**src/rtl/macro_pkg.sv**
```systemverilog
// Shared opcode encoding and default sizing for the pipelined ALU.
package macro_pkg;

  localparam int DEFAULT_WIDTH = 8;
  localparam int DEFAULT_DEPTH = 4;

  typedef enum logic [3:0] {
    OP_ADD   = 4'd0,
    OP_ADDC  = 4'd1,
    OP_SUB   = 4'd2,
    OP_SUBB  = 4'd3,
    OP_AND   = 4'd4,
    OP_OR    = 4'd5,
    OP_XOR   = 4'd6,
    OP_NOT   = 4'd7,
    OP_SHL   = 4'd8,
    OP_SHR   = 4'd9,
    OP_ROL   = 4'd10,
    OP_ROR   = 4'd11,
    OP_INC   = 4'd12,
    OP_DEC   = 4'd13,
    OP_PASSA = 4'd14,
    OP_PASSB = 4'd15
  } opcode_e;

endpackage

```
**src/rtl/alu_pipe_param_if.sv**
```systemverilog
// Request/response bundle of the pipelined ALU; slave is the ALU side.
interface alu_pipe_param_if
  import macro_pkg::*;
#(
  parameter int WIDTH = DEFAULT_WIDTH
) ();

  logic             valid_in;
  logic             ready_in;
  logic [WIDTH-1:0] a;
  logic [WIDTH-1:0] b;
  logic             cin;
  opcode_e          ctl;
  logic             valid_out;
  logic             ready_out;
  logic [WIDTH-1:0] alu;
  logic             carry;
  logic             zero;
  logic             ovf;
  logic [15:0]      op_count;

  modport slave (
    input  valid_in, a, b, cin, ctl, ready_out,
    output ready_in, valid_out, alu, carry, zero, ovf, op_count
  );

  modport master (
    output valid_in, a, b, cin, ctl, ready_out,
    input  ready_in, valid_out, alu, carry, zero, ovf, op_count
  );

endinterface

```
**src/rtl/alu_out_fifo.sv**
```systemverilog
// Power-of-two result buffer; the producer guarantees it never pushes when full.
module alu_out_fifo #(
  parameter int W     = 11,
  parameter int DEPTH = 4
) (
  input  logic                     clk,
  input  logic                     reset,
  input  logic                     push,
  input  logic [W-1:0]             din,
  input  logic                     pop,
  output logic [W-1:0]             dout,
  output logic                     empty,
  output logic [$clog2(DEPTH):0]   count
);

  localparam int AW = $clog2(DEPTH);
  localparam int CW = AW + 1;

  logic [W-1:0]  mem_q [DEPTH];
  logic [AW-1:0] wr_ptr_q, wr_ptr_d;
  logic [AW-1:0] rd_ptr_q, rd_ptr_d;
  logic [CW-1:0] count_q, count_d;
  logic          do_pop;

  always_comb begin
    do_pop   = pop && (count_q != '0);
    wr_ptr_d = wr_ptr_q + AW'(push);
    rd_ptr_d = rd_ptr_q + AW'(do_pop);
    count_d  = count_q + CW'(push) - CW'(do_pop);
  end

  // NOTE: state registers use non-blocking assignments so every flop samples pre-edge values.
  always_ff @(posedge clk or posedge reset) begin
    if (reset) begin
      wr_ptr_q <= '0;
      rd_ptr_q <= '0;
      count_q  <= '0;
    end else begin
      wr_ptr_q <= wr_ptr_d;
      rd_ptr_q <= rd_ptr_d;
      count_q  <= count_d;
    end
  end

  // NOTE: storage is deliberately not reset; an entry is only ever read after it was written.
  always_ff @(posedge clk) begin
    if (push) mem_q[wr_ptr_q] <= din;
  end

  assign dout  = mem_q[rd_ptr_q];
  assign empty = (count_q == '0);
  assign count = count_q;

endmodule

```
**src/rtl/alu_pipe_param.sv**
```systemverilog
// Two-stage ALU (operand register, execute register) feeding a result FIFO with credit-style admission.
module alu_pipe_param
  import macro_pkg::*;
#(
  parameter int WIDTH = DEFAULT_WIDTH,
  parameter int DEPTH = DEFAULT_DEPTH
) (
  input  logic             clk,
  input  logic             reset,
  alu_pipe_param_if.slave  bus
);

  localparam int CW    = $clog2(DEPTH) + 1;
  localparam int OCC_W = CW + 1;
  localparam int RW    = WIDTH + 3;

  logic             s1_valid_q, s1_valid_d;
  logic [WIDTH-1:0] s1_a_q, s1_a_d, s1_b_q, s1_b_d;
  logic             s1_cin_q, s1_cin_d;
  opcode_e          s1_ctl_q, s1_ctl_d;
  logic             s2_valid_q, s2_valid_d;
  logic [RW-1:0]    s2_res_q, s2_res_d;
  logic [15:0]      op_count_q, op_count_d;

  logic             accept;
  logic [WIDTH-1:0] op2, res_alu;
  logic             ci, res_c, res_v, arith_ovf;
  logic [WIDTH:0]   sum;
  logic [RW-1:0]    fifo_dout;
  logic             fifo_empty;
  logic [CW-1:0]    fifo_count;
  logic [OCC_W-1:0] occupancy;

  // Admission counts results still in flight so the FIFO can never overflow.
  assign occupancy   = OCC_W'(fifo_count) + OCC_W'(s1_valid_q) + OCC_W'(s2_valid_q);
  assign bus.ready_in = !reset && (occupancy < OCC_W'(DEPTH));
  assign accept       = bus.valid_in && bus.ready_in;

  // Every arithmetic op is one adder: a + op2 + ci.
  // NOTE: each always_comb output gets a default first so no path can infer a latch.
  always_comb begin
    op2 = '0;
    ci  = 1'b0;
    case (s1_ctl_q)
      OP_ADD:  op2 = s1_b_q;
      OP_ADDC: begin op2 = s1_b_q;  ci = s1_cin_q; end
      OP_SUB:  begin op2 = ~s1_b_q; ci = 1'b1;     end
      OP_SUBB: begin op2 = ~s1_b_q; ci = s1_cin_q; end
      OP_INC:  ci  = 1'b1;
      OP_DEC:  op2 = '1;
      default: ;
    endcase
    sum       = {1'b0, s1_a_q} + {1'b0, op2} + (WIDTH+1)'(ci);
    arith_ovf = (s1_a_q[WIDTH-1] == op2[WIDTH-1]) && (sum[WIDTH-1] != s1_a_q[WIDTH-1]);

    res_alu = s1_a_q;
    res_c   = 1'b0;
    res_v   = 1'b0;
    case (s1_ctl_q)
      OP_ADD, OP_ADDC, OP_SUB, OP_SUBB, OP_INC, OP_DEC: begin
        res_alu = sum[WIDTH-1:0];
        res_c   = sum[WIDTH];
        res_v   = arith_ovf;
      end
      OP_AND:  res_alu = s1_a_q & s1_b_q;
      OP_OR:   res_alu = s1_a_q | s1_b_q;
      OP_XOR:  res_alu = s1_a_q ^ s1_b_q;
      OP_NOT:  res_alu = ~s1_a_q;
      OP_SHL:  begin res_alu = {s1_a_q[WIDTH-2:0], 1'b0};           res_c = s1_a_q[WIDTH-1]; end
      OP_SHR:  begin res_alu = {1'b0, s1_a_q[WIDTH-1:1]};           res_c = s1_a_q[0];       end
      OP_ROL:  begin res_alu = {s1_a_q[WIDTH-2:0], s1_a_q[WIDTH-1]}; res_c = s1_a_q[WIDTH-1]; end
      OP_ROR:  begin res_alu = {s1_a_q[0], s1_a_q[WIDTH-1:1]};       res_c = s1_a_q[0];       end
      OP_PASSB: res_alu = s1_b_q;
      default:  res_alu = s1_a_q;
    endcase
  end

  always_comb begin
    s1_valid_d = accept;
    s1_a_d     = accept ? bus.a   : s1_a_q;
    s1_b_d     = accept ? bus.b   : s1_b_q;
    s1_cin_d   = accept ? bus.cin : s1_cin_q;
    s1_ctl_d   = accept ? bus.ctl : s1_ctl_q;
    s2_valid_d = s1_valid_q;
    s2_res_d   = {res_v, (res_alu == '0), res_c, res_alu};
    op_count_d = op_count_q + 16'(accept);
  end

  always_ff @(posedge clk or posedge reset) begin
    if (reset) begin
      s1_valid_q <= 1'b0;
      s1_a_q     <= '0;
      s1_b_q     <= '0;
      s1_cin_q   <= 1'b0;
      s1_ctl_q   <= OP_ADD;
      s2_valid_q <= 1'b0;
      s2_res_q   <= '0;
      op_count_q <= '0;
    end else begin
      s1_valid_q <= s1_valid_d;
      s1_a_q     <= s1_a_d;
      s1_b_q     <= s1_b_d;
      s1_cin_q   <= s1_cin_d;
      s1_ctl_q   <= s1_ctl_d;
      s2_valid_q <= s2_valid_d;
      s2_res_q   <= s2_res_d;
      op_count_q <= op_count_d;
    end
  end

  alu_out_fifo #(
    .W     (RW),
    .DEPTH (DEPTH)
  ) u_fifo (
    .clk   (clk),
    .reset (reset),
    .push  (s2_valid_q),
    .din   (s2_res_q),
    .pop   (bus.ready_out),
    .dout  (fifo_dout),
    .empty (fifo_empty),
    .count (fifo_count)
  );

  // Outputs read as zero whenever nothing is buffered, including during reset.
  assign bus.valid_out = !fifo_empty;
  assign {bus.ovf, bus.zero, bus.carry, bus.alu} = fifo_empty ? '0 : fifo_dout;
  assign bus.op_count  = op_count_q;

endmodule

```
**src/flat_wrapper.sv**
```systemverilog
// flat-port wrapper written by rule: the top's interface ports become plain ports
module alu_pipe_param_flat import macro_pkg::*;
#(
  parameter int WIDTH = DEFAULT_WIDTH,
  parameter int DEPTH = DEFAULT_DEPTH
)
  (clk, reset, bus_valid_in, bus_a, bus_b, bus_cin, bus_ctl, bus_ready_out, bus_ready_in, bus_valid_out, bus_alu, bus_carry, bus_zero, bus_ovf, bus_op_count);
  alu_pipe_param_if #(.WIDTH(WIDTH)) bus_i ();
  input  logic clk;
  input  logic reset;
  input wire logic [$bits(bus_i.valid_in)-1:0] bus_valid_in;
  input wire logic [$bits(bus_i.a)-1:0] bus_a;
  input wire logic [$bits(bus_i.b)-1:0] bus_b;
  input wire logic [$bits(bus_i.cin)-1:0] bus_cin;
  input wire logic [$bits(bus_i.ctl)-1:0] bus_ctl;
  input wire logic [$bits(bus_i.ready_out)-1:0] bus_ready_out;
  output wire logic [$bits(bus_i.ready_in)-1:0] bus_ready_in;
  output wire logic [$bits(bus_i.valid_out)-1:0] bus_valid_out;
  output wire logic [$bits(bus_i.alu)-1:0] bus_alu;
  output wire logic [$bits(bus_i.carry)-1:0] bus_carry;
  output wire logic [$bits(bus_i.zero)-1:0] bus_zero;
  output wire logic [$bits(bus_i.ovf)-1:0] bus_ovf;
  output wire logic [$bits(bus_i.op_count)-1:0] bus_op_count;
  assign bus_i.valid_in = bus_valid_in;
  assign bus_i.a = bus_a;
  assign bus_i.b = bus_b;
  assign bus_i.cin = bus_cin;
  assign bus_i.ctl = bus_ctl;
  assign bus_i.ready_out = bus_ready_out;
  assign bus_ready_in = bus_i.ready_in;
  assign bus_valid_out = bus_i.valid_out;
  assign bus_alu = bus_i.alu;
  assign bus_carry = bus_i.carry;
  assign bus_zero = bus_i.zero;
  assign bus_ovf = bus_i.ovf;
  assign bus_op_count = bus_i.op_count;
  alu_pipe_param #(.WIDTH(WIDTH), .DEPTH(DEPTH)) u_core (.clk(clk), .reset(reset), .bus(bus_i));
endmodule
```
**config.mk**
```make
export PLATFORM = asap7
export DESIGN_NAME = alu_pipe_param_flat
export DESIGN_NICKNAME = d
export VERILOG_FILES = /design/src/rtl/macro_pkg.sv /design/src/rtl/alu_pipe_param_if.sv /design/src/rtl/alu_out_fifo.sv /design/src/rtl/alu_pipe_param.sv /design/src/flat_wrapper.sv
export SDC_FILE = /design/constraint.sdc
export NUM_CORES = 1
export LEC_CHECK = 0
export BUFFER_PORTS_ARGS = -buffer_cell BUFx4_ASAP7_75t_R
export CORE_UTILIZATION = 30
export CORNER = TC
export CTS_CLUSTER_SIZE = 12
export DETAILED_ROUTE_END_ITERATION = 6
export PLACE_DENSITY_LB_ADDON = 0.25
export RECOVER_POWER = 50
export SKIP_LAST_GASP = 1
export SYNTH_ARGS = -nofsm -noshare
export SYNTH_HDL_FRONTEND = slang
export SYNTH_HIERARCHICAL = 1
export SYNTH_MINIMUM_KEEP_SIZE = 0
export SYNTH_SLANG_ARGS = --single-unit
```
**constraint.sdc**
```tcl
# times in ps, capacitances in fF
create_clock -name clk -period 930 [get_ports clk]
set_clock_uncertainty 15 [all_clocks]
set_input_delay 93 -clock clk [delete_from_list [all_inputs] [get_ports clk]]
set_output_delay 93 -clock clk [all_outputs]
set_load 2 [all_outputs]
```
==> flow_summary.json, run 1 <==
{
  "outcome": "finished with violations",
  "violations": "slew limit",
  "drc_errors": 0,
  "routed_via_density": 6.70,
  "critPathMaxFanout": 22,
  "antenna_cells": 0,
  "cpLargestDelayFamily": "adder cells",
  "crit_slowest_cell": "DFFASRHQNx1",
  "die_x_um": 19.2,
  "drive_above_1_share": 0.353,
  "nets": 785,
  "num_rows": 63,
  "fill_cells": 1434,
  "synth_ff_type": "DFFASRHQNx1",
  "cp-startpoint": "u_core/s1_ctl_q[1]$_DFFE_PP0P_",
  "antenna_left": 0,
  "rsz0062_at_grt": "false",
  "multi_input_area_um2": 45.2,
  "cp_data_required_time_ps": 966,
  "arrival_ps": 688,
  "setup_viol": 0,
  "synthXorXnorAreaFrac": 0.0490,
  "crit_type": "reg -> reg",
  "drv_slew": 51,
  "ioPinCount": 54,
  "post_cts_resized": 0,
  "synthSimpleGateAreaFrac": 0.213,
  "grt_pass1_vias": 5337,
  "fp.dieH_um": 19.2,
  "cts_buffers": 9,
  "firstDrtPassIters": 4,
  "final_cell_mix": "INVx1 (98), OA21x2 (68), BUFx4 (62)",
  "worst_slew_pin_slew_ps": 424,
  "area_delta_synth_final_pct": 10.8,
  "seq_area_frac_synth": 0.387,
  "tns_ps": 0,
  "finalCoreUtilization": 0.337,
  "cp-start-kind": "register",
  "synth_compound_area_frac": 0.233,
  "ys_warn_count": 34,
  "start_util": 0.305,
  "synth_comb_area_leader": "compound AO/OA/AOI/OAI gates",
  "hold_class": "in -> async",
  "routabilityCongestion": 0.543,
  "cpPeakStageDelay_ps": 136,
  "synthAdderAreaFrac": 0.0143,
  "leakage_nw": 71.8,
  "async_flop_share": 0.564,
  "final_common_cell": "INVx1",
  "seqCellArea_um2": 34.4,
  "synth_area_um2": 89.0,
  "synth_cell_types": 43,
  "die_area_um2": 369,
  "hpwl_um": 1210,
  "relSlewSlack": -0.325,
  "synth_seq_cells": 101,
  "clock_path_buffers": 2,
  "p_per_area_mw_per_mm2": 8990,
  "place_area_um2": 96.0,
  "cts.htree.levels": 3,
  "wire_per_inst_um": 1.98,
  "grt_max_degree": 51,
  "end_kind": "register",
  "cts_hold_buf": 0,
  "core_area_um2": 292,
  "cts_tree": "built",
  "finish.instance_area_um2": 98.5,
  "port_buffers": 53,
  "min_period_over_period": 0.701,
  "overflow": 0,
  "postCtsSetupRepairBufs": 0,
  "cts.sinks": 101,
  "grt_usage": 0.0583,
  "reg2reg_from": "u_core/s1_ctl_q[1]$_DFFE_PP0P_",
  "period_minus_slack_ps": 652,
  "clockRootBuffer": "BUFx4",
  "worstPathCellList": "INVx1, OR4x1, OA21x2, FAx1, FAx1, INVx1, MAJx2, MAJx2, XNOR2x2, OAI21x1, AO22x1, AND5x1, AND4x1",
  "vias": 5952,
  "clk_pin_slew_worst_paths_ps": 35,
  "drt_iter0_drc": 145,
  "clock_latency_ps": 71,
  "grt_pass1_wl_um": 2740,
  "cap_violations": 0,
  "final-hold-violation-count": 0,
  "totalWireLength_um": 1760,
  "peakVddDrop_uv": 1890,
  "syn_avg_cell_area_um2": 0.130,
  "max_freq_mhz": 1530,
  "path_buf_inv": 2,
  "syn_inst": 684
}
==> Yosys cell counts (2+ instances only) <==
cell | instances | area [µm²]
OR3x1 | 32 | 2.80
MAJx2 | 5 | 0.656
DFFASRHQNx1 | 57 | 21.6
OA222x2 | 2 | 0.350
NAND2x1 | 51 | 4.46
NOR2x1 | 31 | 2.71
OR2x2 | 25 | 2.19
AO221x1 | 6 | 0.875
FAx1 | 3 | 0.612
AO22x1 | 5 | 0.656
AND2x2 | 24 | 2.10
BUFx12f | 3 | 0.787
OA21x2 | 68 | 6.94
OR4x1 | 19 | 1.94
INVx1 | 96 | 4.20
AND3x1 | 8 | 0.700
AO21x1 | 23 | 2.01
AO32x1 | 8 | 0.933
XOR2x2 | 5 | 0.802
BUFx6f | 5 | 0.729
TIEHIx1 | 2 | 0.0875
XNOR2x2 | 20 | 3.21
DFFHQNx1 | 44 | 12.8
BUFx2 | 30 | 2.19
OA22x2 | 2 | 0.292
OAI21x1 | 17 | 1.98
BUFx3 | 9 | 0.787
XNOR2x1 | 2 | 0.350
OA211x2 | 17 | 1.98
INVx2 | 4 | 0.233
OAI22x1 | 4 | 0.583
AND4x1 | 16 | 1.63
AOI21x1 | 7 | 0.816
AOI22x1 | 2 | 0.292
AO21x2 | 24 | 2.45
==> worst paths after layout <==
kind                       slack (ps)                                   to  cells after the start
setup / recovery                  278         u_core/s2_res_q[9]$_DFF_PP0_                     13
hold / removal                     25  u_core/u_fifo/rd_ptr_q[0]$_DFF_PP0_                      2
setup reg to reg                  278         u_core/s2_res_q[9]$_DFF_PP0_                     13
hold reg to reg                    35          u_core/s2_valid_q$_DFF_PP0_                      1
max in group asynchronous         707         u_core/s1_a_q[1]$_DFFE_PP0P_                      2
min in group clk                   31         u_core/s1_b_q[6]$_DFFE_PP0P_                      2
==> stage by stage <==
step | cells | setup slack, ps | power, W | hold slack [ps]
global route | 888 | 258 | 0.000925 | 21.1
finish | 888 | 278 | 0.000886 | 24.8
floorplan | 739 | 380 | 0.000757 | 35.8
global placement | 872 | 295 | 0.000814 | 37.2
detailed placement | 872 | 289 | 0.000814 | 37.7
CTS | 888 | 283 | 0.000891 | 24.0
==> worst register-to-register path: cells and delay by family, from the launching register on <==
family / cells / stage delay (ps)
AOI/OAI and AO/OA: 3 / 67
and+or+nand+nor: 3 / 125
adders and majority gates: 4 / 165
buffers and inverters: 2 / 89
DFF: 1 / 136
xor gates and xnor gates: 1 / 37
==> layer usage <==
metal | global-route usage | wire, µm | vias up
M1 | - | - | 2366
M2 | 0.139 | 760 | 3287
M3 | 0.116 | 835 | 267
M4 | 0.0171 | 128 | 32
M5 | 0.0131 | 34 | 0
M6 | 0 | 0 | 0
M7 | 0 | 0 | -
==> layout make-up <==
type | count | share of cell area
Clock inverter | 6 | 0.0158
Inverter | 101 | 0.0453
Tap cell | 126 | 0.0373
Clock buffer | 10 | 0.0114
Timing Repair Buffer | 55 | 0.0565
Tie cell | 57 | 0.0253
Multi-Input combinational cell | 432 | 0.459
Sequential cell | 101 | 0.350
==> logic make-up after synthesis <==
group | Yosys count
AOI/OAI and AO/OA | 188
buffers and inverters | 149
other | 2
xor gates and xnor gates | 27
DFF | 101
adders and majority gates | 8
and+or+nand+nor | 209
==> state kept, by name, indices dropped and copies added, names as in the netlist <==
register,count
u_core/s1_b_q,8
u_core/s2_valid_q,1
u_core/s1_a_q,8
u_core/u_fifo/wr_ptr_q,2
u_core/s1_valid_q,1
u_core/s2_res_q,11
u_core/s1_ctl_q,4
u_core/bus.op_count,16
u_core/u_fifo/mem_q,44
u_core/s1_cin_q,1
u_core/u_fifo/count,3
u_core/u_fifo/rd_ptr_q,2
==> power breakdown <==
group | internal [W] | total, W | switching, W
registers | 0.000221 | 0.000289 | 0.0000678
logic | 0.000276 | 0.000517 | 0.000241
clock network | 0.0000276 | 0.0000791 | 0.0000516
(Power assumes the default switching activity.)
==> run 2, diff against run 1 <==
==> constraint.sdc (replaced) <==
# times in ps, capacitances in fF
create_clock -name clk -period 560 [get_ports clk]
set_clock_uncertainty 15 [all_clocks]
set_input_delay 56 -clock clk [delete_from_list [all_inputs] [get_ports clk]]
set_output_delay 56 -clock clk [all_outputs]
set_load 2 [all_outputs]
==> run 2 against run 1 <==
Compared with the run above: the run still ends with slew limit unresolved; combinational power is 74% higher; register-to-register slack worse by 250 ps; via count is 0.97% higher; sequential power is 60% higher; clock power is 110% higher; count of clock-buffer cells in the layout is 1 higher; die area stayed put; non-clock buffer count is 22 higher; global-route usage is 0.25 points higher; critical path type unchanged; critical endpoint unchanged.
==> flow_summary.json, run 2 (synthesized netlist as in run 1, its figures left out) <==
{
  "outcome": "finished with violations",
  "violations": "slew limit",
  "m4WireLength_um": 101,
  "arrival_ps": 565,
  "leakage_nw": 75.2,
  "tns_ps": 0,
  "peakVddDrop_uv": 2850,
  "wl_m3_um": 883,
  "critPathMaxFanout": 9,
  "switchingPower_w": 0.000610,
  "antenna_left": 0,
  "clk_pin_slew_worst_paths_ps": 36,
  "top_layer": "M5",
  "vias": 6010,
  "antenna_cells": 0,
  "final_cell_mix": "INVx1 (98), OA21x2 (68), BUFx4 (62)",
  "cp-start-kind": "register",
  "cts_buffers": 9,
  "hpwl_um": 1250,
  "cts.sinks": 101,
  "finalCoreUtilization": 0.346,
  "fp.dieH_um": 19.2,
  "p_int_w": 0.000913,
  "num_rows": 63,
  "firstDrtPassIters": 4,
  "max_freq_mhz": 1900,
  "drv_slew": 51,
  "ioPinCount": 54,
  "setup_viol": 0,
  "cp_data_required_time_ps": 598,
  "final-hold-violation-count": 0,
  "core_area_um2": 292,
  "routabilityCongestion": 0.546,
  "cts_tree": "built",
  "overflow": 0,
  "switching_share": 0.400,
  "totalWireLength_um": 1800,
  "hold_class": "in -> async",
  "nets": 807,
  "grt_pass1_wl_um": 2850,
  "comb_power_share": 0.589,
  "cpLargestDelayFamily": "adder cells",
  "cts.htree.levels": 3,
  "start_util": 0.305,
  "clockRootBuffer": "BUFx4",
  "path_buf_inv": 2,
  "drc_errors": 0,
  "worst_slew_pin_slew_ps": 430,
  "crit_type": "reg -> reg",
  "clock_latency_ps": 70,
  "rsz0062_at_grt": "false",
  "largest-register": "u_core/u_fifo/mem_q",
  "end_kind": "register",
  "port_buffers": 53,
  "largest_reg_flops": 44,
  "drt_iter0_drc": 176,
  "min_period_over_period": 0.942,
  "grt_usage": 0.0609,
  "cap_violations": 0,
  "crit_slowest_cell": "DFFASRHQNx1",
  "area_delta_synth_final_pct": 13.5,
  "cpPeakStageDelay_ps": 82,
  "relSlewSlack": -0.345,
  "wire_per_inst_um": 1.98,
  "p_per_area_mw_per_mm2": 15100,
  "grt_max_degree": 51,
  "cp-startpoint": "u_core/s1_ctl_q[0]$_DFFE_PP0P_",
  "p_clk_frac": 0.107,
  "period_minus_slack_ps": 527,
  "final_common_cell": "INVx1",
  "clock_path_buffers": 2,
  "die_area_um2": 369,
  "reg2reg_from": "u_core/s1_ctl_q[0]$_DFFE_PP0P_",
  "wl_m2_um": 784,
  "routed_via_density": 6.60,
  "grt_pass1_vias": 5491,
  "worstPathCellList": "INVx1, AND2x2, OA33x2, FAx1, FAx1, INVx1, MAJx2, MAJx2, XNOR2x2, OAI21x1, AO22x1, AND5x1, AND4x1",
  "die_x_um": 19.2,
  "seq_power_share": 0.304,
  "drive_above_1_share": 0.372
}
## run 2: worst min-delay path, stage by stage
cell	delay, ps
BUFx2	15
BUFx4	25
INVx1	29
## run 2: per-layer routing
metal | vias up | global-route usage
M1 | 2410 | -
M2 | 3376 | 0.144
M3 | 197 | 0.121
M4 | 27 | 0.0180
M5 | 0 | 0.0130
M6 | 0 | 0
M7 | - | 0
## run 2: cell type report
type / instances / area (µm²)
timing repair buffer: 77 / 7.33
tie: 57 / 2.49
clock buffer: 11 / 1.79
sequential: 101 / 34.4
inverter: 101 / 4.46
clock inverter: 5 / 1.47
fill: 1426 / 191
multi-input combinational: 432 / 45.3
tap: 126 / 3.67
## run 2: repair_timing
action,CTS,global route
hold endpoints to repair,16,0
setup buffers,0,0
resized for setup,0,0
hold buffers,10,0
## run 2: path summary, 6_finish.rpt
kind	to	slack (ps)	cells after the start
setup / recovery	u_core/s2_res_q[9]$_DFF_PP0_	33	13
hold / removal	u_core/u_fifo/rd_ptr_q[0]$_DFF_PP0_	2	3
setup reg to reg	u_core/s2_res_q[9]$_DFF_PP0_	33	13
hold reg to reg	u_core/s2_valid_q$_DFF_PP0_	35	1
max in group asynchronous	u_core/s1_a_q[4]$_DFFE_PP0P_	358	3
min in group clk	u_core/s1_a_q[1]$_DFFE_PP0P_	9	3
## run 2: stage by stage
stage / instances / power [W] / instance area, µm² / worst slack (ps) / hold WS, ps
3_5_place_dp: 884 / 0.00137 / 97.1 / 39.0 / 37.8
6_report: 910 / 0.00152 / 101 / 32.7 / 2.21
4_1_cts: 910 / 0.00153 / 101 / 34.5 / 2.53
5_1_grt: 910 / 0.00159 / 101 / 14.4 / 2.18
2_1_floorplan: 739 / 0.00126 / 91.4 / 10.4 / 34.6
3_3_place_gp: 884 / 0.00137 / 97.1 / 47.5 / 36.5
## run 2: power groups by stage
stage	registers [W]	clock network (W)	logic, W
6_report	0.000463	0.000163	0.000897
5_1_grt	0.000471	0.000174	0.000945
3_3_place_gp	0.000473	0	0.000897
3_5_place_dp	0.000473	0	0.000898
4_1_cts	0.000464	0.000167	0.000902
2_1_floorplan	0.000435	0	0.000822
==> run 3, diff against run 2 <==
--- a/config.mk
+++ b/config.mk
@@ -5,6 +5,7 @@
 export SDC_FILE = /design/constraint.sdc
 export NUM_CORES = 1
 export LEC_CHECK = 0
+export ABC_AREA = 1
 export BUFFER_PORTS_ARGS = -buffer_cell BUFx4_ASAP7_75t_R
 export CORE_UTILIZATION = 30
 export CORNER = TC
==> run 3 against run 2 <==
Compared with the run above: the run still ends with slew limit unresolved; final area increased by 6.7%; wire length rose by 6.3%; via count grew 3.7%; critical endpoint unchanged; largest power group unchanged.
==> flow_summary.json, run 3 <==
{
  "synth_area_um2": 96.4,
  "synth_top_cell_by_area": "DFFASRHQNx1",
  "final_cell_mix": "INVx1 (120), NAND2x1 (81), OAI21x1 (80)",
  "synth_top_area_share": 0.224,
  "setup_viol": 0,
  "grt_usage": 0.0616,
  "m4WireLength_um": 80,
  "grt_pass1_vias": 5878,
  "final-hold-violation-count": 0,
  "reg2reg_slack_ps": 29,
  "port_buffers": 53,
  "pre_cts_slack_ps": 39.5,
  "final_common_cell": "INVx1",
  "cts_buffers": 9,
  "antenna_cells": 0,
  "crit_slowest_cell": "FAx1",
  "period_minus_slack_ps": 531,
  "multi_input_area_um2": 52.3,
  "drv_slew": 51,
  "syn_avg_cell_area_um2": 0.129,
  "synth.most_common_cell": "INVx1",
  "cts.htree.levels": 3,
  "violations": "slew limit",
  "rsz0062_at_grt": "false",
  "drc_errors": 0,
  "wire_per_inst_um": 1.95,
  "cts.sinks": 101,
  "vias": 6230,
  "synth_common_cells": "INVx1 (119), NAND2x1 (80), OAI21x1 (80)",
  "nets": 875,
  "ioPinCount": 54,
  "post_cts_resized": 0,
  "arrival_ps": 582,
  "synth_seq_cells": 101,
  "routabilityCongestion": 0.559,
  "max_freq_mhz": 1880,
  "die_area_um2": 397,
  "seqCellArea_um2": 34.4,
  "area_delta_synth_final_pct": 11.8,
  "synth_cell_types": 39,
  "synth_ff_type": "DFFASRHQNx1",
  "largest-register": "u_core/u_fifo/mem_q",
  "ys_top_cells_by_area": "DFFASRHQNx1 (22%), DFFHQNx1 (13%), OAI21x1 (9.7%)",
  "routed_via_density": 6.33,
  "num_rows": 66,
  "largest_reg_flops": 44,
  "rr_endpoint": "u_core/s2_res_q[9]$_DFF_PP0_",
  "cp-start-kind": "register",
  "ys_warn_count": 34,
  "async_flop_share": 0.564,
  "end_kind": "register",
  "cts_tree": "built",
  "reg2reg_from": "u_core/s1_ctl_q[2]$_DFFE_PP0P_",
  "critPathMaxFanout": 6,
  "overflow": 0,
  "fp.dieH_um": 19.9,
  "hold_class": "in -> async",
  "syn_inst": 748,
  "hpwl_um": 1440,
  "cp_data_required_time_ps": 610,
  "antenna_left": 0,
  "postCtsSetupRepairBufs": 0,
  "worstPathCellList": "NAND3x1, OA21x2, OA21x2, FAx1, FAx1, AOI21x1, NOR2x1, NAND3x1, NOR2x1, NAND2x1, AOI21x1, OAI21x1, NOR2x2, NAND2x2, NOR3x2",
  "cpPeakStageDelay_ps": 110,
  "drt_iter0_drc": 118,
  "worst_slew_pin_slew_ps": 436,
  "seq_area_frac_synth": 0.357,
  "start_util": 0.303,
  "reg2regPathDepth": 15,
  "fill_cells": 1605,
  "clock_path_buffers": 2,
  "clockRootBuffer": "BUFx4",
  "clk_pin_slew_worst_paths_ps": 35,
  "min_period_over_period": 0.949,
  "core_area_um2": 319,
  "outcome": "finished with violations",
  "peakVddDrop_uv": 3770,
  "wl_m2_um": 833,
  "clock_latency_ps": 71,
  "totalWireLength_um": 1910,
  "cap_violations": 0,
  "crit_type": "reg -> reg",
  "finalWorstSetupSlack_ps": 28.7,
  "grt_max_degree": 51,
  "die_x_um": 19.9,
  "grt_pass1_wl_um": 3040,
  "firstDrtPassIters": 3,
  "tns_ps": 0,
  "drive_above_1_share": 0.219,
  "relSlewSlack": -0.364,
  "wl_m3_um": 962,
  "leakage_nw": 79.3,
  "p_per_area_mw_per_mm2": 14100
}
==> run 3: changes by cell type in the layout (fill, tap and decap cells not counted), sizes merged, moves of 17 or more <==
cell and delta:
OA21 -64, OAI21 +63, NAND2 +43, INV +29, AND3 +26, OR2 -24
AOI21 +23, OR3 -23, AND2 +21, XNOR2 -21, XOR2 +21, NOR2 +20
OR4 -19, OA211 -17
==> run 3: routing by layer <==
metal	global-route usage	part of all wire
M7	0	0
M6	0	0
M5	0.0138	0.020
M4	0.0156	0.042
M3	0.125	0.50
M2	0.144	0.44
==> run 3: final cells by class <==
cell class / count / share of cell area
clock buffer: 9 / 0.00852
clock inverter: 7 / 0.0127
inverter: 127 / 0.0529
multi-input combinational: 482 / 0.485
sequential: 101 / 0.320
tap: 132 / 0.0357
tie: 57 / 0.0231
timing repair buffer: 69 / 0.0624
==> run 3: logic make-up (layout without fill, tap and decap cells) <==
family / Yosys count / in the layout / share of synthesized area
AO/OA/AOI/OAI: 195 / 195 / 0.230
XOR/XNOR: 27 / 27 / 0.0452
adder cells (fa/ha/maj): 3 / 3 / 0.00635
buffers and inverters: 163 / 212 / 0.0978
flip-flops: 101 / 101 / 0.357
other: 2 / 57 / 0.000907
AND/OR/NAND/NOR: 257 / 257 / 0.262
==> run 3: where the power goes <==
group	internal (W)	switching, W	leakage, nW	total, W
Combinational	0.000397	0.000550	57.6	0.000947
Clock	0.0000389	0.0000873	2.13	0.000126
Sequential	0.000350	0.0000979	19.5	0.000448
==> run 3: worst max-delay path by stage <==
stage	from	end	slack, ps	depth (start not counted)
2_1_floorplan	u_core/s1_ctl_q[1]$_DFFE_PP0P_	u_core/s2_res_q[9]$_DFF_PP0_	49	19
3_3_place_gp	u_core/s1_ctl_q[2]$_DFFE_PP0P_	u_core/s2_res_q[9]$_DFF_PP0_	49	15
3_5_place_dp	u_core/s1_ctl_q[2]$_DFFE_PP0P_	u_core/s2_res_q[9]$_DFF_PP0_	39	15
4_1_cts	u_core/s1_ctl_q[2]$_DFFE_PP0P_	u_core/s2_res_q[9]$_DFF_PP0_	32	15
5_1_grt	u_core/s1_ctl_q[2]$_DFFE_PP0P_	u_core/s2_res_q[9]$_DFF_PP0_	2	15
6_report	u_core/s1_ctl_q[2]$_DFFE_PP0P_	u_core/s2_res_q[9]$_DFF_PP0_	29	15
==> run 3: per-stage QoR <==
step	cell area [µm²]	instances	hold WS, ps	total power, W	utilization
after floorplan	98.8	803	34.4	0.00129	-
after global placement	105	962	35.9	0.00141	0.330
after detailed placement	105	962	36.3	0.00141	0.330
after CTS	108	979	0.591	0.00153	0.338
after global routing	108	984	-0.152	0.00159	0.338
final	108	984	2.64	0.00152	0.338
==> run 3: timing repair <==
action / CTS / global route
hold endpoints to repair: 7 / 5
endpoints found under the setup margin: 0 / 0
hold buffers: 1 / 5
==> run 3: worst max-delay path: cells and delay by family, from the launching register on <==
family	cells	cell delay [ps]
AO/OA/AOI/OAI	5	105
adder cells (fa/ha/maj)	2	145
flip-flops	1	97
AND/OR/NAND/NOR	8	161
